--- src/rtl/clip_sequencer_pkg.sv ---
// Shared types and widths for the clip record/playback sequencer.
package clip_sequencer_pkg;

  localparam int unsigned SAMPLE_W = 16;
  localparam int unsigned LED_W    = 4;

  typedef enum logic [2:0] {
    IDLE,
    REC_WAIT,
    REC_WRITE,
    PLAY_FETCH,
    PLAY_LATCH,
    PLAY_WAIT
  } seq_state_t;

endpackage

--- src/rtl/clip_sequencer_if.sv ---
// Block-RAM access bus between the sequencer (master) and the two sample banks (slave).
interface clip_sequencer_if #(
  parameter int unsigned ADDR_W = 17
);
  import clip_sequencer_pkg::*;

  logic                mem_en;
  logic                mem_we;
  logic                mem_bank;
  logic [ADDR_W-1:0]   mem_addr;
  logic [SAMPLE_W-1:0] mem_wdata;
  logic [SAMPLE_W-1:0] mem_rdata;

  modport master (
    output mem_en, mem_we, mem_bank, mem_addr, mem_wdata,
    input  mem_rdata
  );

  modport slave (
    input  mem_en, mem_we, mem_bank, mem_addr, mem_wdata,
    output mem_rdata
  );

endinterface

--- src/rtl/clip_sequencer_edge_detect.sv ---
// Registered rising-edge detector for a synchronized command level.
module edge_detect (
  input  logic clock_i,
  input  logic reset_i,
  input  logic level_i,
  output logic pulse_o
);

  logic prev_q;
  logic pulse_q;

  // Track the level every cycle (including reset) so a level held through reset never fires.
  always_ff @(posedge clock_i) begin
    prev_q <= level_i;
    if (reset_i) begin
      pulse_q <= 1'b0;
    end else begin
      pulse_q <= level_i & ~prev_q;
    end
  end

  assign pulse_o = pulse_q;

endmodule

--- src/rtl/clip_sequencer.sv ---
// Record/playback sequencer: moves samples between deserializer, two RAM banks and serializer.
module clip_sequencer
  import clip_sequencer_pkg::*;
#(
  parameter int unsigned ADDR_W   = 17,
  parameter int unsigned CLIP_LEN = 131072
) (
  input  logic                clock_i,
  input  logic                reset_i,
  input  logic                play_command_i,
  input  logic                record_command_i,
  input  logic                play_clip_select_i,
  input  logic                record_clip_select_i,
  input  logic                deserializer_done_i,
  input  logic [SAMPLE_W-1:0] deserializer_data_i,
  output logic                deserializer_enable_o,
  input  logic                serializer_done_i,
  output logic                serializer_enable_o,
  output logic                serializer_load_o,
  output logic [SAMPLE_W-1:0] serializer_data_o,
  clip_sequencer_if.master    mem,
  output logic [LED_W-1:0]    play_clip_o,
  output logic [LED_W-1:0]    record_clip_o,
  output logic                busy_o
);

  // Lengths need one more bit than addresses when CLIP_LEN == 2**ADDR_W.
  localparam int unsigned         LEN_W     = $clog2(CLIP_LEN + 1);
  localparam logic [ADDR_W-1:0]   LAST_ADDR = ADDR_W'(CLIP_LEN - 1);

  seq_state_t          state_q, state_d;
  logic                bank_q, bank_d;
  logic [ADDR_W-1:0]   waddr_q, waddr_d;
  logic [ADDR_W-1:0]   raddr_q, raddr_d;
  logic [LEN_W-1:0]    len_q [2];
  logic [LEN_W-1:0]    len_d [2];
  logic [SAMPLE_W-1:0] sample_q, sample_d;
  logic [SAMPLE_W-1:0] sdata_q, sdata_d;

  logic play_edge;
  logic rec_edge;
  logic playing;
  logic recording;

  edge_detect u_play_edge (
    .clock_i (clock_i),
    .reset_i (reset_i),
    .level_i (play_command_i),
    .pulse_o (play_edge)
  );

  edge_detect u_rec_edge (
    .clock_i (clock_i),
    .reset_i (reset_i),
    .level_i (record_command_i),
    .pulse_o (rec_edge)
  );

  // State, counters, bank lengths and sample holding registers.
  always_ff @(posedge clock_i) begin
    if (reset_i) begin
      state_q  <= IDLE;
      bank_q   <= 1'b0;
      waddr_q  <= '0;
      raddr_q  <= '0;
      len_q    <= '{default: '0};
      sample_q <= '0;
      sdata_q  <= '0;
    end else begin
      state_q  <= state_d;
      bank_q   <= bank_d;
      waddr_q  <= waddr_d;
      raddr_q  <= raddr_d;
      len_q    <= len_d;
      sample_q <= sample_d;
      sdata_q  <= sdata_d;
    end
  end

  // Next-state logic: command acceptance, record/playback stepping and aborts.
  always_comb begin
    state_d  = state_q;
    bank_d   = bank_q;
    waddr_d  = waddr_q;
    raddr_d  = raddr_q;
    len_d    = len_q;
    sample_d = sample_q;
    sdata_d  = sdata_q;
    unique case (state_q)
      IDLE: begin
        if (rec_edge) begin
          bank_d  = record_clip_select_i;
          waddr_d = '0;
          state_d = REC_WAIT;
        end else if (play_edge) begin
          bank_d = play_clip_select_i;
          if (len_q[play_clip_select_i] != '0) begin
            raddr_d = '0;
            state_d = PLAY_FETCH;
          end
        end
      end
      REC_WAIT: begin
        if (rec_edge) begin
          len_d[bank_q] = LEN_W'(waddr_q);
          state_d       = IDLE;
        end else if (deserializer_done_i) begin
          sample_d = deserializer_data_i;
          state_d  = REC_WRITE;
        end
      end
      REC_WRITE: begin
        // The write issued this cycle always counts, whether stopping or filling up.
        if (rec_edge || (waddr_q == LAST_ADDR)) begin
          len_d[bank_q] = LEN_W'(waddr_q) + LEN_W'(1);
          state_d       = IDLE;
        end else begin
          waddr_d = waddr_q + ADDR_W'(1);
          state_d = REC_WAIT;
        end
      end
      PLAY_FETCH: begin
        state_d = play_edge ? IDLE : PLAY_LATCH;
      end
      PLAY_LATCH: begin
        sdata_d = mem.mem_rdata;
        state_d = play_edge ? IDLE : PLAY_WAIT;
      end
      PLAY_WAIT: begin
        if (play_edge) begin
          state_d = IDLE;
        end else if (serializer_done_i) begin
          if ((LEN_W'(raddr_q) + LEN_W'(1)) == len_q[bank_q]) begin
            state_d = IDLE;
          end else begin
            raddr_d = raddr_q + ADDR_W'(1);
            state_d = PLAY_FETCH;
          end
        end
      end
      default: state_d = IDLE;
    endcase
  end

  // Moore-style outputs decoded from the current state.
  always_comb begin
    recording = (state_q == REC_WAIT) || (state_q == REC_WRITE);
    playing   = (state_q == PLAY_FETCH) || (state_q == PLAY_LATCH) || (state_q == PLAY_WAIT);

    busy_o                = (state_q != IDLE);
    deserializer_enable_o = recording;
    serializer_enable_o   = playing;
    serializer_load_o     = (state_q == PLAY_LATCH);
    serializer_data_o     = (state_q == PLAY_LATCH) ? mem.mem_rdata : sdata_q;

    mem.mem_en    = (state_q == REC_WRITE) || (state_q == PLAY_FETCH);
    mem.mem_we    = (state_q == REC_WRITE);
    mem.mem_bank  = busy_o ? bank_q : 1'b0;
    mem.mem_addr  = '0;
    mem.mem_wdata = '0;
    if (state_q == REC_WRITE) begin
      mem.mem_addr  = waddr_q;
      mem.mem_wdata = sample_q;
    end else if (state_q == PLAY_FETCH) begin
      mem.mem_addr = raddr_q;
    end

    play_clip_o   = '0;
    record_clip_o = '0;
    if (state_q == IDLE) begin
      play_clip_o   = LED_W'(play_clip_select_i);
      record_clip_o = LED_W'(record_clip_select_i);
    end else if (playing) begin
      play_clip_o = LED_W'(bank_q);
    end else begin
      record_clip_o = LED_W'(bank_q);
    end
  end

endmodule

--- src/flat_wrapper.sv ---
// flat-port wrapper written by rule: the top's interface ports become plain ports
module clip_sequencer_flat import clip_sequencer_pkg::*;
#(
  parameter int unsigned ADDR_W   = 17,
  parameter int unsigned CLIP_LEN = 131072
)
  (clock_i, reset_i, play_command_i, record_command_i, play_clip_select_i, record_clip_select_i, deserializer_done_i, deserializer_data_i, deserializer_enable_o, serializer_done_i, serializer_enable_o, serializer_load_o, serializer_data_o, play_clip_o, record_clip_o, busy_o, mem_mem_en, mem_mem_we, mem_mem_bank, mem_mem_addr, mem_mem_wdata, mem_mem_rdata);
  clip_sequencer_if #(.ADDR_W(ADDR_W)) mem_i ();
  input  logic clock_i;
  input  logic reset_i;
  input  logic play_command_i;
  input  logic record_command_i;
  input  logic play_clip_select_i;
  input  logic record_clip_select_i;
  input  logic deserializer_done_i;
  input  logic [SAMPLE_W-1:0] deserializer_data_i;
  output logic deserializer_enable_o;
  input  logic serializer_done_i;
  output logic serializer_enable_o;
  output logic serializer_load_o;
  output logic [SAMPLE_W-1:0] serializer_data_o;
  output logic [LED_W-1:0] play_clip_o;
  output logic [LED_W-1:0] record_clip_o;
  output logic busy_o;
  output wire logic [$bits(mem_i.mem_en)-1:0] mem_mem_en;
  output wire logic [$bits(mem_i.mem_we)-1:0] mem_mem_we;
  output wire logic [$bits(mem_i.mem_bank)-1:0] mem_mem_bank;
  output wire logic [$bits(mem_i.mem_addr)-1:0] mem_mem_addr;
  output wire logic [$bits(mem_i.mem_wdata)-1:0] mem_mem_wdata;
  input wire logic [$bits(mem_i.mem_rdata)-1:0] mem_mem_rdata;
  assign mem_mem_en = mem_i.mem_en;
  assign mem_mem_we = mem_i.mem_we;
  assign mem_mem_bank = mem_i.mem_bank;
  assign mem_mem_addr = mem_i.mem_addr;
  assign mem_mem_wdata = mem_i.mem_wdata;
  assign mem_i.mem_rdata = mem_mem_rdata;
  clip_sequencer #(.ADDR_W(ADDR_W), .CLIP_LEN(CLIP_LEN)) u_core (.clock_i(clock_i), .reset_i(reset_i), .play_command_i(play_command_i), .record_command_i(record_command_i), .play_clip_select_i(play_clip_select_i), .record_clip_select_i(record_clip_select_i), .deserializer_done_i(deserializer_done_i), .deserializer_data_i(deserializer_data_i), .deserializer_enable_o(deserializer_enable_o), .serializer_done_i(serializer_done_i), .serializer_enable_o(serializer_enable_o), .serializer_load_o(serializer_load_o), .serializer_data_o(serializer_data_o), .mem(mem_i), .play_clip_o(play_clip_o), .record_clip_o(record_clip_o), .busy_o(busy_o));
endmodule
--- config.mk ---
export PLATFORM = asap7
export DESIGN_NAME = clip_sequencer_flat
export DESIGN_NICKNAME = d
export VERILOG_FILES = /design/src/rtl/clip_sequencer_pkg.sv /design/src/rtl/clip_sequencer_if.sv /design/src/rtl/clip_sequencer_edge_detect.sv /design/src/rtl/clip_sequencer.sv /design/src/flat_wrapper.sv
export SDC_FILE = /design/constraint.sdc
export NUM_CORES = 1
export LEC_CHECK = 0
export CAP_MARGIN = 15
export CORE_MARGIN = 0.5
export CORE_UTILIZATION = 40
export CORNER = WC
export DETAILED_ROUTE_END_ITERATION = 8
export DONT_BUFFER_PORTS = 1
export HOLD_SLACK_MARGIN = 12.0
export PLACE_DENSITY_LB_ADDON = 0.08
export SLEW_MARGIN = 20
export SYNTH_ARGS = -nofsm -noshare
export SYNTH_HDL_FRONTEND = slang
export SYNTH_SLANG_ARGS = --single-unit
export TNS_END_PERCENT = 50
--- constraint.sdc ---
# times in ps, capacitances in fF
create_clock -name clock_i -period 829 [get_ports clock_i]
set_clock_uncertainty 10 [all_clocks]
set_input_delay 82.9 -clock clock_i [delete_from_list [all_inputs] [get_ports clock_i]]
set_output_delay 82.9 -clock clock_i [all_outputs]
set_load 0.5 [all_outputs]
==> flow_metrics.py, run 1 <==
metrics = {
    "run_status": {
        "status": "finished clean",
    },
    "placed_design": {
        "pre_cts_slack_ps": 67.88,
        "portBuffers": 0,
        "placedInstanceArea_sq_um": 95.62,
        "finalWeightedCongestion": 0.5546,
        "dp_hpwl_um": 1657,
    },
    "routing": {
        "drt-total-wl_um": 2322,
        "wl_m3_um": 1149,
        "firstDrtPassIters": 4,
        "drtAntennaViolNets": 0,
        "drt_iter0_markers": 153,
        "m2_length_um": 957,
        "via_count": 7005,
        "highest_layer": "M5",
        "wl_per_cell_um": 2.475,
        "routed_via_density": 7.468,
        "m4_length_um": 150,
        "drc": 0,
    },
    "worst_setup_path": {
        "cp.required_ps": 900,
        "crit_path_start": "u_core.raddr_q[2]",
        "crit_chain": "OR5x1 > OR4x1 > NOR3x1 > XNOR2x2 > OR3x1 > OR4x1 > OAI21x1 > BUFx3 > OA211x2 > AO21x1",
        "r2r_start": "u_core.raddr_q[2]",
        "crit_type": "register to register",
        "cp_top_family": "simple AND/OR/NAND/NOR gates",
        "endpoint_kind": "register",
        "cp-start-kind": "register",
        "worstPathArrival_ps": 849,
        "path_max_fanout": 25,
        "critPathSlowestCell": "DFFHQNx1",
        "cp_common_cell": "OR4x1",
        "critical-path-max-stage-delay_ps": 115,
        "crit_buf_inv": 1,
    },
    "clocking": {
        "hold_buffers": 59,
        "clkLatencyLatePin_ps": 104,
        "post-cts-setup-buffer-count": 0,
        "numCtsBuffers": 9,
        "cts_sinks": 110,
        "h-tree-depth": 3,
        "clock-root-buffer": "BUFx4",
        "ctsResizeCount": 0,
        "clk_pin_slew_worst_paths_ps": 55,
        "cts_tree": "done",
        "cts_max_path_buffers": 2,
    },
    "yosys": {
        "ys_seq_area_share_pct": 31.01,
        "post-synth-top-count-cell": "DFFHQNx1",
        "synth_top_cell_area_share_pct": 31.01,
        "synth_common_cells": "110 x DFFHQNx1, 109 x BUFx2, 88 x NAND2x1, 71 x OA211x2, 61 x AO21x1",
        "synthArstFlopShare_pct": 0,
        "synth_area_leaders": "DFFHQNx1 31%, OA211x2 8.0%, BUFx2 7.7%",
        "ys.flop_type": "DFFHQNx1",
        "ys_warn_count": 1,
        "ys_seq_elements": 110,
        "mappedNetlistArea_sq_um": 103.4,
        "avgSynthCellArea_sq_um": 0.1207,
        "yosysTopAreaCell": "DFFHQNx1",
        "syn_inst": 857,
        "synth.distinct_cells": 34,
    },
    "timing": {
        "final-setup-viol-count": 0,
        "setup_slack_ps": 51.17,
        "slew_headroom_pct": 26.46,
        "tightest_slew_ps": 235.3,
        "period_minus_slack_ps": 777.8,
        "setup-tns-final_ps": 0,
        "finalHoldViolations": 0,
        "max_freq_mhz": 1286,
        "period_share_pct": 93.83,
        "slew_viol_final": 0,
        "rsz0062_at_grt": "no",
    },
    "finish": {
        "area_delta_synth_final_pct": 0.1547,
        "num_antenna_cells": 0,
        "drive_above_1_share_pct": 36.10,
        "nets": 855,
        "n_fill_cell": 1288,
        "fin_area_sq_um": 103.6,
    },
    "floorplan": {
        "row_count": 59,
        "die_w_um": 17.08,
        "die_h_um": 17.08,
        "core_sq_um": 255.5,
        "ios": 104,
        "start_util_pct": 40.49,
        "dieArea_sq_um": 291.8,
    },
    "power": {
        "peakVddDrop_uv": 2173,
        "powerDensity_nw_per_um2": 4094,
        "power.leakage_nw": 1407,
        "p_total_mw": 0.4241,
    },
    "global_routing": {
        "grt_usage_pct": 9.655,
        "grt_max_degree": 61,
        "grt_pass1_vias": 6417,
        "grt_pass1_wl_um": 3448,
        "gr-total-overflow": 0,
    },
    "worst_hold_path": {
        "worstHoldStart": "mem_mem_rdata[11]",
        "hold_path.class": "primary input to register",
    },
    "job": {
        "maxCapViolCount": 0,
    },
}
## cell families (layout without fill, tap and decap cells)
| group | after synthesis | after routing | share of synthesized area [%] |
|---|---|---|---|
| flip-flops | 110 | 110 | 31.01 |
| AO/OA/AOI/OAI | 201 | 201 | 20.93 |
| other | 1 | 6 | 0.04228 |
| buffers and inverters | 206 | 164 | 15.50 |
| AND/OR/NAND/NOR | 299 | 299 | 26.31 |
| XOR/XNOR | 40 | 40 | 6.202 |
## metal layers
metal,global-route usage [%],up-vias
M2,22.89,3876
M6,0,0
M4,2.377,85
M5,1.876,0
M1,-,2721
M3,19.77,323
M7,0,-
## through the flow
step | utilization [%] | cells | hold WS (ps)
global route | 40.55 | 938 | 15.21
floorplan | - | 862 | 56.88
CTS | 40.15 | 931 | 14.72
global placement | 37.32 | 854 | 56.95
finish | 40.55 | 938 | 23.14
detailed placement | 37.43 | 856 | 56.93
## sequential cells by signal (all words and copies together), names as in the netlist
register	flops
u_core.bank_q	1
u_core.len_q	36
u_core.raddr_q	17
u_core.sample_q	16
u_core.sdata_q	16
u_core.state_q	3
u_core.u_play_edge.prev_q	1
u_core.u_play_edge.pulse_o	1
u_core.u_rec_edge.prev_q	1
u_core.u_rec_edge.pulse_o	1
u_core.waddr_q	17
## placed cells by master (no fill, tap or decap), types with 5 or more instances in the layout
cell,synthesis,layout
BUFx4,0,9
XOR2x2,5,5
AO21x1,61,61
OR4x1,17,17
OR3x1,45,45
OA21x2,17,17
XNOR2x2,35,35
BUFx2,109,81
OAI21x1,13,13
OR2x2,11,11
INVx1,59,58
AO32x1,9,9
DFFHQNx1,110,109
AND3x1,20,20
OR5x1,6,6
AOI21x1,22,22
TIELOx1,1,6
AND2x2,46,46
AND4x1,9,9
OA211x2,71,71
NOR2x1,48,48
NAND2x1,88,88
## report_power, final
| group | internal, mW | leakage [nW] | switching, mW |
|---|---|---|---|
| combinational | 0.0908 | 1090 | 0.0962 |
| sequential | 0.147 | 282 | 0.0109 |
| clock | 0.0311 | 36.8 | 0.0464 |
| total | 0.269 | 1410 | 0.153 |
## final cells by class
type | instances | area (sq um) | area share, %
Inverter | 59 | 2.610 | 2.519
Tap cell | 118 | 3.441 | 3.321
Tie cell | 6 | 0.2624 | 0.2533
Sequential cell | 110 | 32.09 | 30.97
Clock inverter | 4 | 1.108 | 1.070
Multi-Input combinational cell | 540 | 55.29 | 53.36
Clock buffer | 12 | 1.545 | 1.492
Timing Repair Buffer | 89 | 7.261 | 7.008
## worst min-delay path: cells and delay by family
kind / cells / cell delay (ps)
AO/OA/AOI/OAI: 1 / 33
AND/OR/NAND/NOR: 1 / 29
buffers and inverters: 1 / 23
## worst paths after layout
kind / endpoint / slack [ps] / depth (start not counted)
setup reg to reg: u_core.raddr_q[3] / 51 / 10
hold reg to reg: u_core.u_rec_edge.pulse_o / 66 / 1
hold / removal: u_core.sdata_q[11] / 23 / 3
setup / recovery: u_core.raddr_q[3] / 51 / 10
Note: power is estimated with default switching activity, not from simulation.
==> run 2, diff against run 1 <==
--- a/config.mk
+++ b/config.mk
@@ -13,6 +13,7 @@
 export DONT_BUFFER_PORTS = 1
 export HOLD_SLACK_MARGIN = 12.0
 export PLACE_DENSITY_LB_ADDON = 0.08
+export RECOVER_POWER = 25
 export SLEW_MARGIN = 20
 export SYNTH_ARGS = -nofsm -noshare
 export SYNTH_HDL_FRONTEND = slang
==> flow_metrics.py, run 2 (synthesized netlist as in run 1, its figures left out) <==
metrics = {
    "floorplan": {
        "ios": 104,
        "start_util_pct": 40.49,
        "die_h_um": 17.08,
        "core_sq_um": 255.5,
        "die_w_um": 17.08,
        "row_count": 59,
        "dieArea_sq_um": 291.8,
    },
    "finish": {
        "largest_register_ffs": 36,
        "area_delta_synth_final_pct": 0.1266,
        "final_cell_mix": "109 x DFFHQNx1, 88 x NAND2x1, 81 x BUFx2, 71 x OA211x2, 61 x AO21x1",
        "nets": 855,
        "final_util_pct": 40.54,
        "final_common_cell": "DFFHQNx1",
        "reg_top3": "u_core.len_q (36), u_core.raddr_q (17), u_core.waddr_q (17)",
        "seq_area_sq_um": 32.09,
        "num_antenna_cells": 0,
        "largest-register": "u_core.len_q",
        "n_fill_cell": 1288,
        "final_cells": 938,
        "multi_input_area_sq_um": 55.29,
        "drive_above_1_share_pct": 35.98,
    },
    "power": {
        "p_total_mw": 0.4242,
        "peakVddDrop_uv": 2173,
        "seqPwrFrac_pct": 37.4,
        "intPower_mw": 0.2693,
        "powerDensity_nw_per_um2": 4095,
        "p_sw_mw": 0.1535,
        "power.leakage_nw": 1406,
        "p_sw_share_pct": 36.18,
        "power_frac_comb_pct": 44.4,
        "p_clk_share_pct": 18.3,
    },
    "run_status": {
        "status": "complete, but fails checks",
        "violations": "slew limit",
    },
    "routing": {
        "drtAntennaViolNets": 0,
        "drc": 0,
        "via_count": 7005,
        "wl_per_cell_um": 2.474,
        "drt_iter0_markers": 153,
        "firstDrtPassIters": 4,
        "routed_via_density": 7.468,
        "drt-total-wl_um": 2321,
    },
    "worst_setup_path": {
        "reg2reg_to": "u_core.raddr_q[3]",
        "cp.required_ps": 900,
        "rr_worst_depth": 10,
        "cp-start-kind": "register",
        "reg2reg_setup_slack_ps": 51,
        "endpoint_kind": "register",
        "r2r_start": "u_core.raddr_q[2]",
        "path_max_fanout": 25,
        "crit_type": "register to register",
        "worstPathArrival_ps": 849,
    },
    "placed_design": {
        "finalWeightedCongestion": 0.5546,
        "portBuffers": 0,
        "dp_hpwl_um": 1657,
        "pre_cts_slack_ps": 67.88,
        "place_inst": 856,
    },
    "timing": {
        "tightest_slew_ps": 550.4,
        "finalHoldViolations": 0,
        "setup_slack_ps": 51.14,
        "max_freq_mhz": 1286,
        "period_minus_slack_ps": 777.9,
        "rsz0062_at_grt": "no",
        "final-setup-viol-count": 0,
        "slew_headroom_pct": -72.01,
        "period_share_pct": 93.83,
        "setup-tns-final_ps": 0,
        "slew_viol_final": 61,
    },
    "clocking": {
        "cts_tree": "done",
        "clkLatencyLatePin_ps": 104,
        "cts_sinks": 110,
        "clock-root-buffer": "BUFx4",
        "clk_pin_slew_worst_paths_ps": 55,
        "h-tree-depth": 3,
        "ctsResizeCount": 0,
        "cts_max_path_buffers": 2,
        "numCtsBuffers": 9,
    },
    "global_routing": {
        "grt_usage_pct": 9.655,
        "grt_pass1_vias": 6417,
        "grt_pass1_wl_um": 3448,
        "gr-total-overflow": 0,
        "grt_max_degree": 61,
    },
    "job": {
        "maxCapViolCount": 0,
    },
    "worst_hold_path": {
        "worstHoldStart": "mem_mem_rdata[11]",
        "holdPathStages": 3,
        "hold_end": "u_core.sdata_q[11]",
        "hold_path.class": "primary input to register",
    },
}
## run 2: changes by cell type in the layout (fill, tap and decap cells not counted)
cell   delta
INVx3     -1
INVx1     +1
## run 2: critical path: stages (launching register included)
cell	delay, ps
DFFHQNx1	115
OR5x1	112
OR4x1	87
NOR3x1	51
XNOR2x2	72
OR3x1	42
OR4x1	69
OAI21x1	31
BUFx3	75
OA211x2	62
AO21x1	24
## run 2: repair_timing
item                                   4_1_cts  5_1_grt
setup buffers                                0        0
hold buffers                                59        3
endpoints found under the hold margin       61        4
## run 2: worst max-delay path by stage
stage | cells past startpoint | startpoint | slack, ps | end
4_1_cts | 10 | u_core.raddr_q[2] | 61 | u_core.raddr_q[3]
5_1_grt | 10 | u_core.raddr_q[2] | 34 | u_core.raddr_q[3]
3_5_place_dp | 10 | u_core.raddr_q[2] | 68 | u_core.raddr_q[3]
3_3_place_gp | 10 | u_core.raddr_q[2] | 71 | u_core.raddr_q[3]
6_report | 10 | u_core.raddr_q[2] | 51 | u_core.raddr_q[3]
2_1_floorplan | 15 | u_core.waddr_q[0] | 27 | u_core.len_q[10]
## run 2: power groups by stage
stage                     logic (mW)  clock network (mW)  registers, mW
final                          0.188              0.0775          0.159
after global routing           0.197              0.0825          0.160
after CTS                      0.184              0.0788          0.159
after detailed placement       0.176                   0          0.164
after global placement         0.173                   0          0.164
after floorplan                0.175                   0          0.161
## run 2: per-stage QoR
stage | hold WS (ps) | area (sq um)
floorplan | 56.88 | 103.7
global placement | 56.95 | 95.35
detailed placement | 56.93 | 95.62
CTS | 14.72 | 102.6
global route | 15.21 | 103.6
finish | 23.14 | 103.6
## run 2: area by class of cell
type	count	share of cell area, %
multi-input combinational	540	53.38
sequential	110	30.98
timing repair buffer	89	7.010
tap	118	3.322
inverter	59	2.492
clock buffer	12	1.492
clock inverter	4	1.070
tie	6	0.2534
## run 2: layer usage
metal  global-route usage, %  wire [um]  vias to the layer above
M1                         -          -                     2721
M2                     22.89        957                     3876
M3                     19.77       1149                      323
M4                     2.377        150                       85
M5                     1.876         65                        0
M6                         0          0                        0
M7                         0          0                        -
==> run 3, diff against run 2 <==
--- a/config.mk
+++ b/config.mk
@@ -5,14 +5,16 @@
 export SDC_FILE = /design/constraint.sdc
 export NUM_CORES = 1
 export LEC_CHECK = 0
+export ABC_AREA = 1
 export CAP_MARGIN = 15
 export CORE_MARGIN = 0.5
 export CORE_UTILIZATION = 40
 export CORNER = WC
+export CTS_BUF_LIST = BUFx8_ASAP7_75t_R
 export DETAILED_ROUTE_END_ITERATION = 8
 export DONT_BUFFER_PORTS = 1
 export HOLD_SLACK_MARGIN = 12.0
-export PLACE_DENSITY_LB_ADDON = 0.08
+export PLACE_DENSITY = 0.64
 export RECOVER_POWER = 25
 export SLEW_MARGIN = 20
 export SYNTH_ARGS = -nofsm -noshare
==> flow_metrics.py, run 3 <==
metrics = {
    "floorplan": {
        "dieArea_sq_um": 296.4,
        "die_w_um": 17.22,
        "die_h_um": 17.22,
        "ios": 104,
        "row_count": 59,
        "core_sq_um": 257.2,
        "start_util_pct": 40.90,
    },
    "finish": {
        "largest_register_ffs": 36,
        "largest-register": "u_core.len_q",
        "final_common_cell": "DFFHQNx1",
        "reg_top3": "u_core.len_q (36), u_core.raddr_q (17), u_core.waddr_q (17)",
        "fin_area_sq_um": 108.3,
        "nets": 873,
        "final_cell_mix": "109 x DFFHQNx1, 83 x NOR2x1, 79 x AOI21x1, 69 x INVx1, 64 x AO21x1",
        "drive_above_1_share_pct": 26.25,
        "area_delta_synth_final_pct": 2.993,
        "num_antenna_cells": 0,
    },
    "global_routing": {
        "grt_max_degree": 64,
        "gr-total-overflow": 0,
        "grt_pass1_vias": 6474,
        "grt_usage_pct": 9.211,
        "grt_pass1_wl_um": 3449,
    },
    "yosys": {
        "post-synth-top-count-cell": "DFFHQNx1",
        "yosysTopAreaCell": "DFFHQNx1",
        "synth_top_cell_area_share_pct": 30.49,
        "synth_common_cells": "110 x DFFHQNx1, 83 x NOR2x1, 79 x AOI21x1, 70 x INVx1, 64 x AO21x1",
        "avgSynthCellArea_sq_um": 0.1232,
        "synth_area_leaders": "DFFHQNx1 30%, AOI21x1 8.8%, NOR2x1 6.9%",
        "ys.flop_type": "DFFHQNx1",
        "ys_seq_area_share_pct": 30.49,
        "syn_inst": 854,
        "synthArstFlopShare_pct": 0,
        "mappedNetlistArea_sq_um": 105.2,
        "ys_seq_elements": 110,
        "ys_warn_count": 1,
        "synth.distinct_cells": 37,
    },
    "power": {
        "p_clk_share_pct": 19.3,
        "intPower_mw": 0.2597,
        "p_total_mw": 0.4288,
        "p_sw_mw": 0.1677,
        "power_frac_comb_pct": 40.3,
        "p_sw_share_pct": 39.11,
        "power.leakage_nw": 1356,
        "powerDensity_nw_per_um2": 3958,
        "peakVddDrop_uv": 1827,
        "seqPwrFrac_pct": 40.4,
    },
    "worst_setup_path": {
        "endpoint_kind": "register",
        "worstPathArrival_ps": 735,
        "crit_type": "register to register",
        "cp.required_ps": 875,
        "reg2reg_setup_slack_ps": 140,
        "crit_path_start": "u_core.bank_q",
        "rr_worst_depth": 13,
        "path_max_fanout": 27,
        "r2r_start": "u_core.bank_q",
        "cp-endpoint": "u_core.raddr_q[7]",
        "cp-start-kind": "register",
        "reg2reg_to": "u_core.raddr_q[7]",
    },
    "timing": {
        "slew_viol_final": 0,
        "period_share_pct": 83.12,
        "final-setup-viol-count": 0,
        "tightest_slew_ps": 219.9,
        "period_minus_slack_ps": 689.1,
        "max_freq_mhz": 1451,
        "rsz0062_at_grt": "no",
        "setup-tns-final_ps": 0,
        "fin_hold_ws_ps": 18.20,
        "setup_slack_ps": 139.9,
        "finalHoldViolations": 0,
        "slew_headroom_pct": 31.28,
    },
    "run_status": {
        "status": "finished clean",
    },
    "routing": {
        "via_count": 7145,
        "drtAntennaViolNets": 0,
        "wl_m3_um": 1149,
        "m2_length_um": 887,
        "drt-total-wl_um": 2259,
        "drt_iter0_markers": 149,
        "m4_length_um": 135,
        "routed_via_density": 7.474,
        "wl_per_cell_um": 2.363,
        "drc": 0,
        "firstDrtPassIters": 2,
    },
    "placed_design": {
        "placedInstanceArea_sq_um": 103.5,
        "portBuffers": 0,
        "dp_hpwl_um": 1645,
        "finalWeightedCongestion": 0.5893,
        "pre_cts_slack_ps": 154.1,
    },
    "clocking": {
        "numCtsBuffers": 9,
        "cts_tree": "done",
        "h-tree-depth": 3,
        "hold_buffers": 22,
        "clkLatencyLatePin_ps": 82,
        "clk_pin_slew_worst_paths_ps": 35,
        "clock-root-buffer": "BUFx8",
        "cts_sinks": 110,
        "cts_max_path_buffers": 2,
        "post-cts-setup-buffer-count": 0,
    },
    "worst_hold_path": {
        "hold_path.class": "primary input to register",
    },
    "job": {
        "maxCapViolCount": 0,
    },
}
-- run 3: changes by cell type after synthesis, sizes merged, moves of 21 or more --
cell   change
AOI21     +57
OAI21     +36
XNOR2     -31
BUF       -76
NAND2     -21
OA211     -54
NAND3     +28
OR3       -35
NOR2      +43
OA21      +32
-- run 3: power by group through the flow --
stage	logic [mW]	clock network (mW)	registers [mW]
6_report	0.173	0.0826	0.173
5_1_grt	0.181	0.0876	0.175
4_1_cts	0.173	0.0843	0.173
3_5_place_dp	0.169	0	0.178
3_3_place_gp	0.169	0	0.178
2_1_floorplan	0.162	0	0.175
-- run 3: cell families (layout without fill, tap and decap cells) --
| kind of cell | after synthesis | in the layout | share of synthesized area, % |
|---|---|---|---|
| AO/OA/AOI/OAI | 282 | 282 | 29.34 |
| XOR/XNOR | 17 | 17 | 2.592 |
| buffers and inverters | 147 | 126 | 9.106 |
| flip-flops | 110 | 110 | 30.49 |
| other | 1 | 6 | 0.04158 |
| AND/OR/NAND/NOR | 297 | 297 | 28.43 |
-- run 3: area by class of cell --
cell class / count / area [sq um]
fill: 1292 / 148.9
tie: 6 / 0.2624
inverter: 76 / 3.441
multi-input combinational: 596 / 63.50
timing repair buffer: 34 / 2.654
clock buffer: 9 / 1.575
sequential: 110 / 32.09
clock inverter: 7 / 1.385
tap: 118 / 3.441
-- run 3: per-stage QoR --
stage	instances	util (%)
finish	956	42.12
global route	956	42.12
CTS	954	42.04
detailed placement	916	40.23
global placement	916	40.23
floorplan	859	-
-- run 3: worst min path at each step --
| stage | from | end | slack [ps] | cells after the start |
|---|---|---|---|---|
| 6_report | record_command_i | u_core.u_rec_edge.prev_q | 18 | 2 |
| 5_1_grt | record_command_i | u_core.u_rec_edge.prev_q | 13 | 2 |
| 4_1_cts | record_command_i | u_core.u_rec_edge.prev_q | 15 | 2 |
| 3_5_place_dp | play_command_i | u_core.u_play_edge.prev_q | 57 | 0 |
| 3_3_place_gp | play_command_i | u_core.u_play_edge.prev_q | 57 | 0 |
| 2_1_floorplan | play_command_i | u_core.u_play_edge.prev_q | 57 | 0 |
-- run 3: worst max-delay path: stages, from the launching register on --
cell	delay, ps
DFFHQNx2	99
BUFx2	92
NAND2x1	54
OAI21x1	35
AND2x2	44
OAI21x1	21
NOR2x1	23
NAND3x1	23
NOR2x1	36
NAND2x2	28
NOR2x2	26
NAND3x2	97
NAND3x1	32
AOI21x1	23
-- run 3: layer usage --
metal  part of all wire [%]  global-route usage, %
M2                       39                  20.85
M3                       51                  19.04
M4                      6.0                  2.093
M5                      3.8                  2.757
M6                        0                      0
M7                        0                      0
